**src/rtl/sl_preceptron_weight_loader.sv**
```systemverilog
// Streams VECTOR_LENGTH weight bytes into the perceptron SRAM from a base address.
// Optional readback checksum verification is built when WEIGHT_LOADER_VERIFY_EN is defined.
module sl_preceptron_weight_loader #(
   parameter int unsigned WEIGHTS_WIDTH  = 8,
   parameter int unsigned MEM_ADDR_WIDTH = 16,
   parameter int unsigned VECTOR_LENGTH  = 64,
   parameter int unsigned CSUM_WIDTH     = WEIGHTS_WIDTH + $clog2(VECTOR_LENGTH)
) (
   input  logic                      clk,
   input  logic                      rst,
   input  logic                      start,
   input  logic [MEM_ADDR_WIDTH-1:0] base_addr,
   input  logic                      abort,
   input  logic                      s_valid,
   input  logic [WEIGHTS_WIDTH-1:0]  s_data,
   output logic                      s_ready,
   input  logic                      mem_busy,
   output logic                      mem_wen,
   output logic                      mem_ren,
   output logic [MEM_ADDR_WIDTH-1:0] mem_addr,
   output logic [WEIGHTS_WIDTH-1:0]  mem_wdata,
   input  logic [WEIGHTS_WIDTH-1:0]  mem_rdata,
   output logic                      busy,
   output logic                      done,
   output logic                      error,
   output logic [CSUM_WIDTH-1:0]     checksum
);

   localparam int unsigned CNT_W = $clog2(VECTOR_LENGTH);
   localparam logic [CNT_W-1:0] LAST_IDX = CNT_W'(VECTOR_LENGTH - 1);

   typedef enum logic [2:0] {
      S_IDLE,
      S_WRITE,
      S_VERIFY,
      S_WAIT,
      S_DONE
   } state_t;

   state_t                    state;
   logic [MEM_ADDR_WIDTH-1:0] base_q;
   logic [CNT_W-1:0]          wcnt;
   logic [CSUM_WIDTH-1:0]     csum_q;
   logic                      wr_beat;
   logic                      rd_issue;

`ifdef WEIGHT_LOADER_VERIFY_EN
   logic [CNT_W-1:0]          rcnt;
   logic [CSUM_WIDTH-1:0]     rsum;
   logic                      rd_pend;
   logic                      err_q;
`endif

   // Strobes are combinational so a beat is written in the cycle it is accepted.
   assign s_ready = (state == S_WRITE) && !mem_busy && !abort;
   assign wr_beat = s_ready && s_valid;

`ifdef WEIGHT_LOADER_VERIFY_EN
   assign rd_issue = (state == S_VERIFY) && !mem_busy && !abort;
   assign error    = err_q;
`else
   logic unused_rdata;
   assign unused_rdata = ^mem_rdata;
   assign rd_issue     = 1'b0;
   assign error        = 1'b0;
`endif

   assign mem_wen  = wr_beat;
   assign mem_ren  = rd_issue;
   assign busy     = (state != S_IDLE);
   assign done     = (state == S_DONE);
   assign checksum = csum_q;

   always_comb begin
      mem_addr  = '0;
      mem_wdata = '0;
      if (wr_beat) begin
         mem_addr  = base_q + MEM_ADDR_WIDTH'(wcnt);
         mem_wdata = s_data;
      end
`ifdef WEIGHT_LOADER_VERIFY_EN
      else if (rd_issue) begin
         mem_addr = base_q + MEM_ADDR_WIDTH'(rcnt);
      end
`endif
   end

   always_ff @(posedge clk or posedge rst) begin
      if (rst) begin
         state   <= S_IDLE;
         base_q  <= '0;
         wcnt    <= '0;
         csum_q  <= '0;
`ifdef WEIGHT_LOADER_VERIFY_EN
         rcnt    <= '0;
         rsum    <= '0;
         rd_pend <= 1'b0;
         err_q   <= 1'b0;
`endif
      end else if (abort) begin
         state   <= S_IDLE;
`ifdef WEIGHT_LOADER_VERIFY_EN
         rd_pend <= 1'b0;
`endif
      end else begin
         case (state)
            S_IDLE: begin
               if (start) begin
                  base_q <= base_addr;
                  wcnt   <= '0;
                  csum_q <= '0;
`ifdef WEIGHT_LOADER_VERIFY_EN
                  rcnt   <= '0;
                  rsum   <= '0;
                  err_q  <= 1'b0;
`endif
                  state  <= S_WRITE;
               end
            end
            S_WRITE: begin
               if (wr_beat) begin
                  csum_q <= csum_q + CSUM_WIDTH'(s_data);
                  wcnt   <= wcnt + 1'b1;
                  if (wcnt == LAST_IDX) begin
`ifdef WEIGHT_LOADER_VERIFY_EN
                     state <= S_VERIFY;
`else
                     state <= S_DONE;
`endif
                  end
               end
            end
`ifdef WEIGHT_LOADER_VERIFY_EN
            S_VERIFY: begin
               // Read data lands one cycle after its strobe, regardless of mem_busy then.
               rd_pend <= rd_issue;
               if (rd_pend) rsum <= rsum + CSUM_WIDTH'(mem_rdata);
               if (rd_issue) begin
                  rcnt <= rcnt + 1'b1;
                  if (rcnt == LAST_IDX) state <= S_WAIT;
               end
            end
            S_WAIT: begin
               rd_pend <= 1'b0;
               rsum    <= rsum + CSUM_WIDTH'(mem_rdata);
               if ((rsum + CSUM_WIDTH'(mem_rdata)) != csum_q) err_q <= 1'b1;
               state   <= S_DONE;
            end
`endif
            S_DONE:  state <= S_IDLE;
            default: state <= S_IDLE;
         endcase
      end
   end

endmodule
```
**config.mk**
```make
export PLATFORM = asap7
export DESIGN_NAME = sl_preceptron_weight_loader
export DESIGN_NICKNAME = d
export VERILOG_FILES = /design/src/rtl/sl_preceptron_weight_loader.sv
export SDC_FILE = /design/constraint.sdc
export NUM_CORES = 1
export LEC_CHECK = 0
export BUFFER_PORTS_ARGS = -buffer_cell BUFx2_ASAP7_75t_R
export CORE_ASPECT_RATIO = 1.1
export CORE_MARGIN = 1
export CORE_UTILIZATION = 54
export CORNER = TC
export CTS_CLUSTER_SIZE = 20
export DETAILED_ROUTE_END_ITERATION = 8
export PLACE_DENSITY_LB_ADDON = 0.1
export SETUP_SLACK_MARGIN = 50.0
export SYNTH_ARGS = -nofsm -noshare
export SYNTH_HDL_FRONTEND = slang
export SYNTH_SLANG_ARGS = --single-unit
export TNS_END_PERCENT = 50
```
**constraint.sdc**
```tcl
# times in ps, capacitances in fF
create_clock -name clk -period 580 [get_ports clk]
set_input_delay 58 -clock clk [delete_from_list [all_inputs] [get_ports clk]]
set_output_delay 58 -clock clk [all_outputs]
set_load 0.5 [all_outputs]
```
; After elaboration in Yosys (flattened, before gate mapping)
; Cells that the tools add are included.
[totals]
reg_bits = 39
latch_bits = 0
ram_bits = 0
mem_bits_ro = 0
input_bits = 38
out_inout_bits = 44
n_memories = 0
[classes]
n_addsub = 3
mul = 0
n_div = 0
magnitude_cmp = 0
n_eq_ne = 8
shift = 0
n_mux = 13
bitwise = 1
n_reduce_logical = 11
[ops]
columns = op, count
row1 = 14-bit 2-to-1 mux, 2
row2 = 14-bit case mux with 2 select lines, 1
row3 = 16-bit by 6-bit adder with 16-bit output, 1
row4 = 16-bit 2-to-1 mux, 1
row5 = 14-bit by 8-bit adder with 14-bit output, 1
row6 = 3-bit 2-to-1 mux, 4
row7 = 6-bit 2-to-1 mux, 2
row8 = 6-bit case mux with 2 select lines, 1
row9 = 8-bit 2-to-1 mux, 1
row10 = "6-bit by 1-bit adder with 6-bit output, second input constant", 1
row11 = "6-bit equality test, second input constant", 1
row12 = "3-bit inequality test, second input constant", 2
row13 = 3-bit case mux with 2 select lines, 1
row14 = 3-bit AND reduction, 2
row15 = "2-bit inequality test, second input constant", 2
row16 = 4-bit AND reduction, 1
row17 = "3-bit by 1-bit equality test with 1-bit output, second input constant", 1
row18 = "3-bit equality test, second input constant", 1
row19 = 1-bit logical AND, 3
row20 = 3-bit zero test, 1
row21 = "3-bit by 2-bit inequality test with 1-bit output, second input constant", 1
row22 = 3-bit nonzero test, 1
row23 = 1-bit zero test, 2
row24 = 2-bit nonzero test, 1
row25 = 1-bit inverter, 1

; Longest topological paths before layout
; Gate-level depths: netlist of run 1.
[depth]
word_depth = 7
mapped_depth = 12
mapped_depth_nobuf = 11

; Worst setup path after synthesis of run 1
; OpenSTA, ideal clock, no wires.
[synth_timing]
kind = flip-flop to output port
from = register wcnt[0]
to = output port mem_addr[10]
t_arrival_ps = 384.6
setup_slack_ps = 137.4
path_stages_with_launch = 13
path_cell_list = DFFASRHQNx1 BUFx6f OR2x2 INVx1 FAx1 MAJx2 MAJx2 MAJx2 MAJx2 OR2x2 OR4x1 XOR2x2 AND2x2
[synth_between]
elab_chain_cells = 2
[synth_lines]
columns = item, line_no
row1 = from (decl), 42  ; logic [CNT_W-1:0] wcnt;
row2 = from (signal assigned), 123  ; wcnt <= wcnt + 1'b1;
row3 = 16-bit by 6-bit adder with 16-bit output, 78  ; mem_addr = base_q + MEM_ADDR_WIDTH'(wcnt);
row4 = 16-bit 2-to-1 mux, 77  ; if (wr_beat) begin
row5 = to (decl), 20  ; output logic [MEM_ADDR_WIDTH-1:0] mem_addr,
; Every way passes these cells.

; Worst setup path in the final report of run 1
[layout_timing]
from = register base_q[0]
to = output port mem_addr[10]
[layout_between]
elab_chain_cells = 2
[layout_lines]
columns = item, line_no
row1 = from (decl), 41  ; logic [MEM_ADDR_WIDTH-1:0] base_q;
row2 = from (signal assigned), 109  ; base_q <= base_addr;
row3 = 16-bit by 6-bit adder with 16-bit output, 78
row4 = 16-bit 2-to-1 mux, 77
; Every way passes these cells.

==> metrics.md, run 1 <==
| Metric | Value |
|---|---|
| CTS tree | `done` |
| Placed Area | `47.9 um2` |
| Gr busiest metal | `M3` |
| Max-slew headroom | `a little over two fifths` |
| Clock network fraction of total power | `between 15 and 20%` |
| WL final | `762 um` |
| Psw | `82.8 uW` |
| Mean area per synthesized cell | `0.134 um2` |
| Crit path max fanout | `3` |
| Int Pwr | `141 uW` |
| Leak | `0.0392 uW` |
| Clock sinks | `38` |
| Cell Area, Synth | `39.8 um2` |
| HP Class | `input port to flop` |
| Final #Nets | `451` |
| Post-synthesis cell count | `between 200 and 300` |
| Finish-stage setup viols | `0` |
| Share of cells above drive strength 1 | `47.4%` |
| Yosys cell types | `31` |
| Kind of critical path | `flop to output port` |
| Drt drc | `0` |
| Combinational Power Share | `44.7%` |
| GRT Overall Usage | `8.55%` |
| 1st-pass router iterations | `3` |
| Endpoint class of the critical path | `output port` |
| Share of the synthesized area in the top cell type | `36.2%` |
| Vias in the first global route | `2935` |
| Vias/cell | `6.31` |
| Count leader, synth | `DFFASRHQNx1` |
| Vias | `3012` |
| Yosys top cell by area | `DFFASRHQNx1` |
| GR Util M3 | `approximately 18%` |
| Hold Violations, Final | `0` |
| RSZ-0062 raised after global routing | `false` |
| Setup ws final | `65.8 ps` |
| Register area share after synthesis | `between 30% and 40%` |
| Final instance area | `49.0 um2` |
| XOR/XNOR Fraction of Synth Area | `10.1%` |
| Compound-Gate Fraction of Synth Area | `~17%` |
| PwrDens | `4580 nW/um2` |
| CTS clk-pin slew, worst paths | `36 ps` |
| Synth area leaders | `DFFASRHQNx1 36%, NAND2x1 6.1%, AND2x2 5.7%` |
| Required @ worst endpoint | `around 520 ps` |
| Post-synthesis to final-layout area growth | `22.9%` |
| Clk_skew | `5.94 ps` |
| Seq. cell area | `14.4 um2` |
| Die Ht | `11.0 um` |
| Clk Latency, worst-skew pair | `about 53 ps` |
| Yosys warning total | `1` |
| Post-synthesis register bit count | `38` |
| Post-synthesis simple-gate area fraction | `25.9%` |
| Fin crit period | `514 ps` |
| Measured slew at the worst slew-check pin | `181 ps` |
| Sequential fraction of design power | `about 39%` |
| Routability-driven placement congestion ratio | `about 0.55` |
| GR Layer Usage M2 | `17.1%` |
| Multi-input logic area | `22.9 um2` |
| # diodes | `0` |
| GRT Residual Overflow | `0` |
| Run status | `finished clean` |
| Synth async-reset ratio | `between 90% and 100%` |
| Worst slack, placed | `99.1 ps` |
| Max Slew Vio Count | `0` |
| Final Hold Slack | `20.6 ps` |
| Worst Setup Start Kind | `flop` |
| GR Util M4 | `3.02%` |
| First-pass GRT wire length | `1270 um` |
| Ys flop type | `DFFASRHQNx1` |
| Starting Density | `between 50% and 60%` |
| Initial DRC Count | `59` |
| CTS Hold Buffers Added | `0` |
| Clock buffer depth | `2` |
| Arr. time, crit path | `456 ps` |
| Peak VDD IR | `1370 uV` |
| Pwr Total | `between 200 and 250 uW` |
| Net Sw Frac | `36.9%` |
| Rows | `33` |
| I/O pin cnt | `82` |
| DIE WIDTH | `10.2 um` |
| Largest net degree at the start of global routing | `39` |
| Antenna viol nets, final | `0` |
| Largest family of logic cells by synthesized area | `simple AND/OR/NAND/NOR gates` |
| Clk root buf | `BUFx2` |
| Port Buf Inserts | `71` |
| Routed length per instance | `1.60 um` |
| Core Box Area | `72.7 um2` |
| Tcrit/Tclk final | `88.7%` |
| FMAX | `a little under 2 GHz` |
| Setup_tns | `0 ps` |
| Top cells by count, synth | `38 x DFFASRHQNx1, 28 x NAND2x1, 26 x AND2x2, 25 x INVx1, 22 x OA21x2` |
| Fillers | `between 400 and 500` |
| Die area | `112 um2` |
| Max-Cap Viols | `0` |
| H-tree Lvls | `2` |
| Total CTS buffers | `5` |
| Adder-Cell Fraction of Synth Area | `4.98%` |
| HPWL Detailed | `582 um` |
-- power groups by stage --
stage	logic (uW)	registers, uW	clock network [uW]
after floorplan	81.6	88.6	0
after global placement	93.8	90.8	0
after detailed placement	94.7	90.9	0
after CTS	96.2	88.4	36.5
after global routing	105	89.1	38.5
final	100	88.1	36.0
-- cells in the final DEF (no fill, tap or decap), types with 5 or more instances in the layout --
| master | Yosys | layout |
|---|---|---|
| BUFx3 | 0 | 10 |
| INVx2 | 4 | 5 |
| XNOR2x2 | 14 | 14 |
| NAND2x1 | 28 | 28 |
| NOR2x1 | 7 | 7 |
| OR2x2 | 7 | 7 |
| OAI21x1 | 12 | 12 |
| INVx1 | 25 | 24 |
| OA211x2 | 7 | 7 |
| XOR2x2 | 11 | 11 |
| BUFx2 | 12 | 78 |
| OA21x2 | 22 | 22 |
| MAJx2 | 12 | 12 |
| TIEHIx1 | 1 | 38 |
| AND3x1 | 16 | 16 |
| OR3x1 | 18 | 18 |
| AND2x2 | 26 | 26 |
| OR4x1 | 8 | 8 |
| DFFASRHQNx1 | 38 | 38 |
| AO21x1 | 12 | 12 |
-- layer usage --
| metal | wire length (um) | vias to the layer above |
|---|---|---|
| M4 | 69 | 49 |
| M6 | 0 | 0 |
| M7 | 0 | - |
| M2 | 262 | 1631 |
| M5 | 38 | 0 |
| M3 | 391 | 155 |
| M1 | - | 1177 |
-- layout make-up --
type / count / area share, %
Tie cell: 40 / 3.57
Sequential cell: 38 / 29.4
Multi-Input combinational cell: 215 / 46.8
Clock buffer: 7 / 1.04
Timing Repair Buffer: 81 / 12.4
Inverter: 30 / 2.89
Tap cell: 66 / 3.93
-- worst paths after layout --
| check | start | cells past startpoint | end | slack (ps) |
|---|---|---|---|---|
| min | base_addr[11] | 2 | base_q[11] | 21 |
| min reg2reg | checksum[1] | 1 | checksum[1] | 60 |
| max | base_q[0] | 12 | mem_addr[10] | 66 |
| max in group asynchronous | rst | 3 | base_q[10] | 504 |
| min in group asynchronous | rst | 3 | checksum[5] | 36 |
| max reg2reg | checksum[0] | 11 | checksum[13] | 205 |
-- sequential cells by signal, summed over array words and instances (netlist names) --
register,flops
base_q,16
checksum,14
state,2
wcnt,6
-- critical path, cell delays in order (launching register included) --
cell	delay [ps]
DFFASRHQNx1	72
OR2x2	32
INVx2	11
FAx1	24
MAJx2	38
MAJx2	30
MAJx2	29
MAJx2	31
OR2x2	27
OR4x1	40
XOR2x2	34
AND2x2	19
BUFx2	17
-- logic make-up after synthesis --
family	count (synthesis)
AOI/OAI and AO/OA	61
DFF	38
other	2
buffers and inverters	43
adders and majority gates	14
xor gates and xnor gates	25
and+or+nand+nor	115
-- timing repair --
item | 4_1_cts | 5_1_grt
endpoints found under the setup margin | 2 | 2
resized for setup | 0 | 1
pin swaps | 0 | 5
gates cloned | 0 | 0
setup buffers | 1 | 6
-- through the flow --
| step | utilization (%) | instances |
|---|---|---|
| 6_report | 67.4 | 477 |
| 5_1_grt | 67.4 | 477 |
| 4_1_cts | 66.7 | 471 |
| 3_5_place_dp | 65.9 | 463 |
| 3_3_place_gp | 65.9 | 463 |
| 2_1_floorplan | - | 336 |
Power figures use the tool's default switching activity.
==> run 2, diff against run 1 <==
==> constraint.sdc (replaced) <==
# times in ps, capacitances in fF
create_clock -name clk -period 580 [get_ports clk]
set_input_delay 0 -clock clk [delete_from_list [all_inputs] [get_ports clk]]
set_output_delay 0 -clock clk [all_outputs]
set_load 0.5 [all_outputs]
==> run 2 against run 1 <==
First-iteration DRC count up 51%. Worst hold slack worse by 19 ps. Critical path depth unchanged. Register-to-register slack worse by 27 ps. Highest routed layer unchanged.
==> metrics.md, run 2 (synthesis results as in run 1) <==
| Metric | Value |
|---|---|
| Placed Area | `47.9 um2 (unchanged)` |
| Hold Crit Endpoint | `checksum[6]` |
| Initial DRC Count | `89 (+51%)` |
| Hold path cells | `4 (+2)` |
| RSZ-0062 raised after global routing | `false` |
| Reg2reg start | `state[2]` |
| Routability-driven placement congestion ratio | `0.541 (-1.3%)` |
| WL final | `833 um (+9.3%)` |
| Worst-path cell chain | `OR2x2 -> INVx1 -> FAx1 -> MAJx2 -> MAJx2 -> MAJx2 -> MAJx2 -> OR2x2 -> OR4x1 -> XOR2x2 -> AND2x2 -> BUFx2` |
| Vias/cell | `6.10 (-3.4%)` |
| I/O pin cnt | `82 (unchanged)` |
| Drt drc | `0 (unchanged)` |
| Fillers | `398 (-8.3%)` |
| Port Buf Inserts | `71 (unchanged)` |
| CTS tree | `done` |
| Slowest stage cell, crit path | `DFFASRHQNx1` |
| Finish-stage setup viols | `0 (unchanged)` |
| Net Sw Frac | `37.2% (+0.30 points)` |
| FMAX | `2.04 GHz (+5.1%)` |
| Sequential fraction of design power | `37.9% (-1.4 points)` |
| CTS clk-pin slew, worst paths | `35 ps (about the same)` |
| Setup_tns | `0 ps (unchanged)` |
| Post-synthesis to final-layout area growth | `32.0%` |
| Final #Nets | `501 (+11%)` |
| Int Pwr | `147 uW (+4.2%)` |
| Hold Violations, Final | `0 (unchanged)` |
| Tcrit/Tclk final | `84.4% (-4.3 points)` |
| Max FFs per register | `16 (unchanged)` |
| GRT Overall Usage | `9.44% (+0.89 points)` |
| Fin crit period | `489 ps (-24.9 ps)` |
| Resized Gates After CTS | `0 (unchanged)` |
| Clk Latency, worst-skew pair | `53 ps (about the same)` |
| Clk root buf | `BUFx2` |
| Clk_skew | `4.38 ps (-1.55 ps)` |
| Total CTS buffers | `5 (unchanged)` |
| Psw | `87.4 uW (+5.6%)` |
| Worst path max stage delay | `91 ps (+19 ps)` |
| Routed length per instance | `1.58 um (-1.2%)` |
| PwrDens | `4470 nW/um2 (-2.4%)` |
| CP bufs+invs | `2 (unchanged)` |
| Die Ht | `11.0 um (unchanged)` |
| Clock buffer depth | `2 (unchanged)` |
| Clock sinks | `38 (unchanged)` |
| Endpoint class of the critical path | `output port` |
| HP Class | `input port to flop` |
| GRT Residual Overflow | `0 (unchanged)` |
| First-pass GRT wire length | `1380 um (+8.7%)` |
| Biggest register | `base_q` |
| Required @ worst endpoint | `580 ps (+58 ps)` |
| Crit path max fanout | `7 (+4)` |
| Combinational Power Share | `45.5% (+0.8 points)` |
| Run status | `finished clean` |
| Commonest non-fill, non-tap cell in the layout | `BUFx2` |
| HPWL Detailed | `579 um (-0.50%)` |
| Antenna viol nets, final | `0 (unchanged)` |
| Largest net degree at the start of global routing | `39 (unchanged)` |
| Reg2Reg Setup Slack | `177 ps (-27 ps)` |
| Pwr Total | `235 uW (+4.7%)` |
| 1st-pass router iterations | `4 (+1)` |
| Core Box Area | `72.7 um2 (unchanged)` |
| Vias | `3222 (+7.0%)` |
| Final instance area | `52.6 um2 (+7.4%)` |
| R2R cell count | `6 (-5)` |
| Max Slew Vio Count | `0 (unchanged)` |
| Leak | `0.0421 uW (+7.4%)` |
| # diodes | `0 (unchanged)` |
| # Post-CTS Setup Buffers | `0 (-1)` |
| Starting Density | `54.8% (unchanged)` |
| Vias in the first global route | `3225 (+9.9%)` |
| CP dominant cell by count | `MAJx2` |
| DIE WIDTH | `10.2 um (unchanged)` |
| CTS Hold Buffers Added | `57 (+57)` |
| Reg-to-Reg End | `wcnt[0]` |
| Peak VDD IR | `1400 uV (+2.8%)` |
| Arr. time, crit path | `489 ps (+33 ps)` |
| Clock network fraction of total power | `16.6% (+0.5 points)` |
| Commonest cells after routing, fill and taps aside | `135 x BUFx2, 38 x DFFASRHQNx1, 38 x TIEHIx1, 28 x NAND2x1, 26 x AND2x2` |
| Top cell family by delay on the critical path | `adder cells` |
| Max-slew headroom | `43.9% (+0.54 points)` |
| Rows | `33 (unchanged)` |
| Share of cells above drive strength 1 | `53.0% (+5.6 points)` |
| Max-Cap Viols | `0 (unchanged)` |
| Hold_sp | `s_data[6]` |
| Kind of critical path | `flop to output port` |
| Worst Setup Start Kind | `flop` |
| Die area | `112 um2 (unchanged)` |
| Measured slew at the worst slew-check pin | `179 ps (-1.72 ps)` |
| H-tree Lvls | `2 (unchanged)` |
## run 2: worst register-to-register path, stage by stage (launching register included)
cell	delay [ps]
DFFASRHQNx1	69
INVx1	20
OR3x1	39
OR3x1	77
INVx1	108
BUFx3	51
AO21x1	23
## run 2: worst max path at each step
stage               startpoint            to  slack, ps  depth (start not counted)
finish                 wcnt[0]  mem_addr[10]         91                         12
global route           wcnt[0]  mem_addr[10]         72                         12
CTS                    wcnt[0]  mem_addr[10]         89                         12
detailed placement     wcnt[0]  mem_addr[10]        155                         12
global placement       wcnt[0]  mem_addr[10]        157                         12
floorplan              wcnt[0]  mem_addr[10]        195                         12
## run 2: area by class of cell
class                           instances  area [um2]  share of cell area (%)
Clock buffer                            7       0.510                   0.970
Clock inverter                          1      0.0729                   0.139
Inverter                               30        1.40                    2.66
Multi-Input combinational cell        215        22.9                    43.6
Sequential cell                        38        14.4                    27.4
Tap cell                               66        1.92                    3.66
Tie cell                               40        1.75                    3.33
Timing Repair Buffer                  131        9.59                    18.2
## run 2: metal layers
layer / up-vias / wire (um) / GRT usage, %
M1: 1278 / - / -
M2: 1713 / 266 / 17.1
M3: 175 / 454 / 21.8
M4: 56 / 71 / 3.20
M5: 0 / 40 / 3.44
M6: 0 / 0 / 0
M7: - / 0 / 0
## run 2: power by group through the flow
| stage | clock (uW) | combinational (uW) | sequential (uW) |
|---|---|---|---|
| 3_3_place_gp | 0 | 93.9 | 90.8 |
| 5_1_grt | 41.1 | 112 | 90.1 |
| 3_5_place_dp | 0 | 94.9 | 90.9 |
| 6_report | 39.0 | 107 | 89.0 |
| 4_1_cts | 39.4 | 106 | 88.9 |
| 2_1_floorplan | 0 | 81.6 | 88.6 |
## run 2: per-stage QoR
stage / utilization, % / std cells / setup WS, ps / hold slack, ps
global route: 72.4 / 528 / 72.3 / 0.0839
global placement: 65.9 / 463 / 157 / 27.1
CTS: 72.4 / 528 / 88.8 / 0.856
floorplan: - / 336 / 195 / 10.7
detailed placement: 65.9 / 463 / 155 / 27.3
finish: 72.4 / 528 / 90.6 / 1.81
==> run 3, diff against run 2 <==
Clock period 580 ps to 505 ps, I/O delays scaled along.
==> run 3 against run 2 <==
Combinational power is 22% higher. Utilization increased by 1.7 points. First-iteration DRC count decreased by 35%. Clock-buffer cell count is the same. Non-clock buffer count is 11 higher. Global-route usage is 0.41 points higher. Setup slack got worse by 31 ps.
==> metrics.md, run 3 (synthesis results as in run 1) <==
| Metric | Value |
|---|---|
| FMAX | `about 2.2 GHz` |
| Final #Nets | `512 (+2.2%)` |
| WL final | `855 um (+2.6%)` |
| # diodes | `0 (unchanged)` |
| RSZ-0062 raised after global routing | `true` |
| Endpoint class of the critical path | `output port` |
| Drt drc | `0 (unchanged)` |
| Max Slew Vio Count | `0 (unchanged)` |
| I/O pin cnt | `82 (unchanged)` |
| Clock buffer depth | `2 (unchanged)` |
| Antenna viol nets, final | `0 (unchanged)` |
| Commonest cells after routing, fill and taps aside | `135 x BUFx2, 38 x DFFASRHQNx1, 38 x TIEHIx1, 28 x NAND2x1, 26 x AND2x2` |
| GR Util M3 | `22.2% (+0.41 points)` |
| Post-synthesis to final-layout area growth | `35.1%` |
| Int Pwr | `185 uW (+26%)` |
| Vias in the first global route | `3356 (+4.1%)` |
| Max FFs per register | `16 (unchanged)` |
| Measured slew at the worst slew-check pin | `178 ps (-1.71 ps)` |
| Clk Latency, worst-skew pair | `55 ps (+2 ps)` |
| Biggest register | `base_q` |
| Share of cells above drive strength 1 | `54.3% (+1.3 points)` |
| GR Layer Usage M2 | `19.1% (+2.0 points)` |
| CP dominant cell by count | `MAJx2` |
| Combinational Power Share | `45.2% (-0.3 points)` |
| Core Util, Final | `74.1% (+1.7 points)` |
| HPWL Detailed | `594 um (+2.6%)` |
| GRT Residual Overflow | `0 (unchanged)` |
| Peak VDD IR | `1770 uV (+26%)` |
| CTS tree | `done` |
| Fin crit period | `between 400 and 500 ps` |
| Worst path max stage delay | `68 ps (-22 ps)` |
| Initial DRC Count | `58 (-35%)` |
| Core Box Area | `72.7 um2 (unchanged)` |
| Required @ worst endpoint | `505 ps (-75 ps)` |
| Top cell family by delay on the critical path | `adder cells` |
| Net Sw Frac | `36.0% (-1.2 points)` |
| Rows | `33 (unchanged)` |
| Commonest non-fill, non-tap cell in the layout | `BUFx2` |
| PwrDens | `5380 nW/um2 (+20%)` |
| Arr. time, crit path | `445 ps (-44 ps)` |
| Leak | `0.0443 uW (+5.2%)` |
| Worst Setup Start Kind | `flop` |
| H-tree Lvls | `2 (unchanged)` |
| Vias/cell | `6.13 (+0.48%)` |
| Final Hold Slack | `1.41 ps (-0.399 ps)` |
| Max-Cap Viols | `0 (unchanged)` |
| Largest net degree at the start of global routing | `39 (unchanged)` |
| Gr busiest metal | `M3` |
| Setup_tns | `0 ps (unchanged)` |
| Clk_skew | `5.35 ps (+0.962 ps)` |
| Kind of critical path | `flop to output port` |
| First-pass GRT wire length | `1440 um (+4.6%)` |
| Finish-stage setup viols | `0 (unchanged)` |
| CP bufs+invs | `2 (unchanged)` |
| GR Util M4 | `3.20% (unchanged)` |
| Max-slew headroom | `44.5% (+0.54 points)` |
| Routability-driven placement congestion ratio | `0.538 (-0.57%)` |
| DIE WIDTH | `10.2 um (unchanged)` |
| Psw | `104 uW (+19%)` |
| Die Ht | `11.0 um (unchanged)` |
| Clock network fraction of total power | `19.9% (+3.3 points)` |
| Hold Violations, Final | `0 (unchanged)` |
| Total CTS buffers | `5 (unchanged)` |
| HP Class | `input port to flop` |
| Clock sinks | `38 (unchanged)` |
| Crit path max fanout | `3 (-4)` |
| 1st-pass router iterations | `4 (unchanged)` |
| Vias | `3305 (+2.6%)` |
| Die area | `112 um2 (unchanged)` |
| Worst-path cell chain | `OR2x2 -> INVx2 -> FAx1 -> MAJx2 -> MAJx2 -> MAJx2 -> MAJx2 -> OR2x2 -> OR4x1 -> XOR2x2 -> AND2x2 -> BUFx3` |
| Starting Density | `54.8% (unchanged)` |
| Clk root buf | `BUFx2` |
| Tcrit/Tclk final | `88.1%` |
| Routed length per instance | `1.59 um (+0.55%)` |
| Sequential fraction of design power | `34.9% (-3.0 points)` |
| Port Buf Inserts | `71 (unchanged)` |
| Slowest stage cell, crit path | `DFFASRHQNx1` |
| GRT Overall Usage | `9.86% (+0.41 points)` |
| CTS clk-pin slew, worst paths | `39 ps (+4 ps)` |
| Run status | `finished clean` |
[run 3: cell count changes in the layout (fill, tap and decap cells not counted)]
cell	previous run	this run
BUFx8	0	1
BUFx6f	0	1
INVx2	4	5
BUFx10	0	1
BUFx3	3	11
INVx4	0	1
INVx1	25	24
INVx3	2	1
[run 3: worst register-to-register path, delay by kind of cell, from the launching register on]
family	cells	stage delay (ps)
compound gates	1	16
buf+inv	3	134
flops	1	70
simple gates	3	149
[run 3: layout make-up]
type	instances	area, um2
tie cells	40	1.75
clock buffers	7	0.744
flip-flops and latches	38	14.4
repair buffers	142	10.6
clock inverters	1	0.0875
fillers	399	18.8
inverters	30	1.41
well taps	66	1.92
multi-input cells	215	22.9
[run 3: layer usage]
metal	vias to the layer above	wire, um
M1	1301	-
M5	0	38
M4	52	71
M6	0	0
M7	-	0
M3	160	460
M2	1792	285
[run 3: worst paths after layout]
check                       startpoint            to  slack (ps)  depth (start not counted)
setup / recovery             base_q[0]  mem_addr[10]          60                         12
hold reg to reg            checksum[1]   checksum[1]          61                          1
setup reg to reg              state[2]   checksum[3]         120                          7
hold / removal               s_data[2]   checksum[2]           1                          4
max in group asynchronous          rst   checksum[3]         455                          5
min in group asynchronous          rst  checksum[13]          12                          5
[run 3: what timing repair did]
action                                  CTS  global route
endpoints found under the hold margin    60             0
pin swaps                                 4             5
resized for setup                         1             1
endpoints found under the setup margin    4             3
hold buffers                             60             0
setup buffers                             6             1
[run 3: through the flow]
| step | worst slack [ps] | power [uW] | cell area [um2] | instances |
|---|---|---|---|---|
| 5_1_grt | 44.4 | 300 | 53.8 | 539 |
| 3_5_place_dp | 81.4 | 214 | 48.0 | 464 |
| 6_report | 60.1 | 290 | 53.8 | 539 |
| 2_1_floorplan | 120 | 195 | 41.5 | 336 |
| 4_1_cts | 50.4 | 288 | 53.7 | 538 |
| 3_3_place_gp | 85.4 | 213 | 48.0 | 464 |
[run 3: power groups by stage]
stage,combinational (uW),clock [uW],sequential (uW)
2_1_floorplan,93.7,0,102
3_3_place_gp,108,0,104
3_5_place_dp,109,0,105
4_1_cts,129,58.0,101
5_1_grt,137,60.9,102
6_report,131,57.7,101
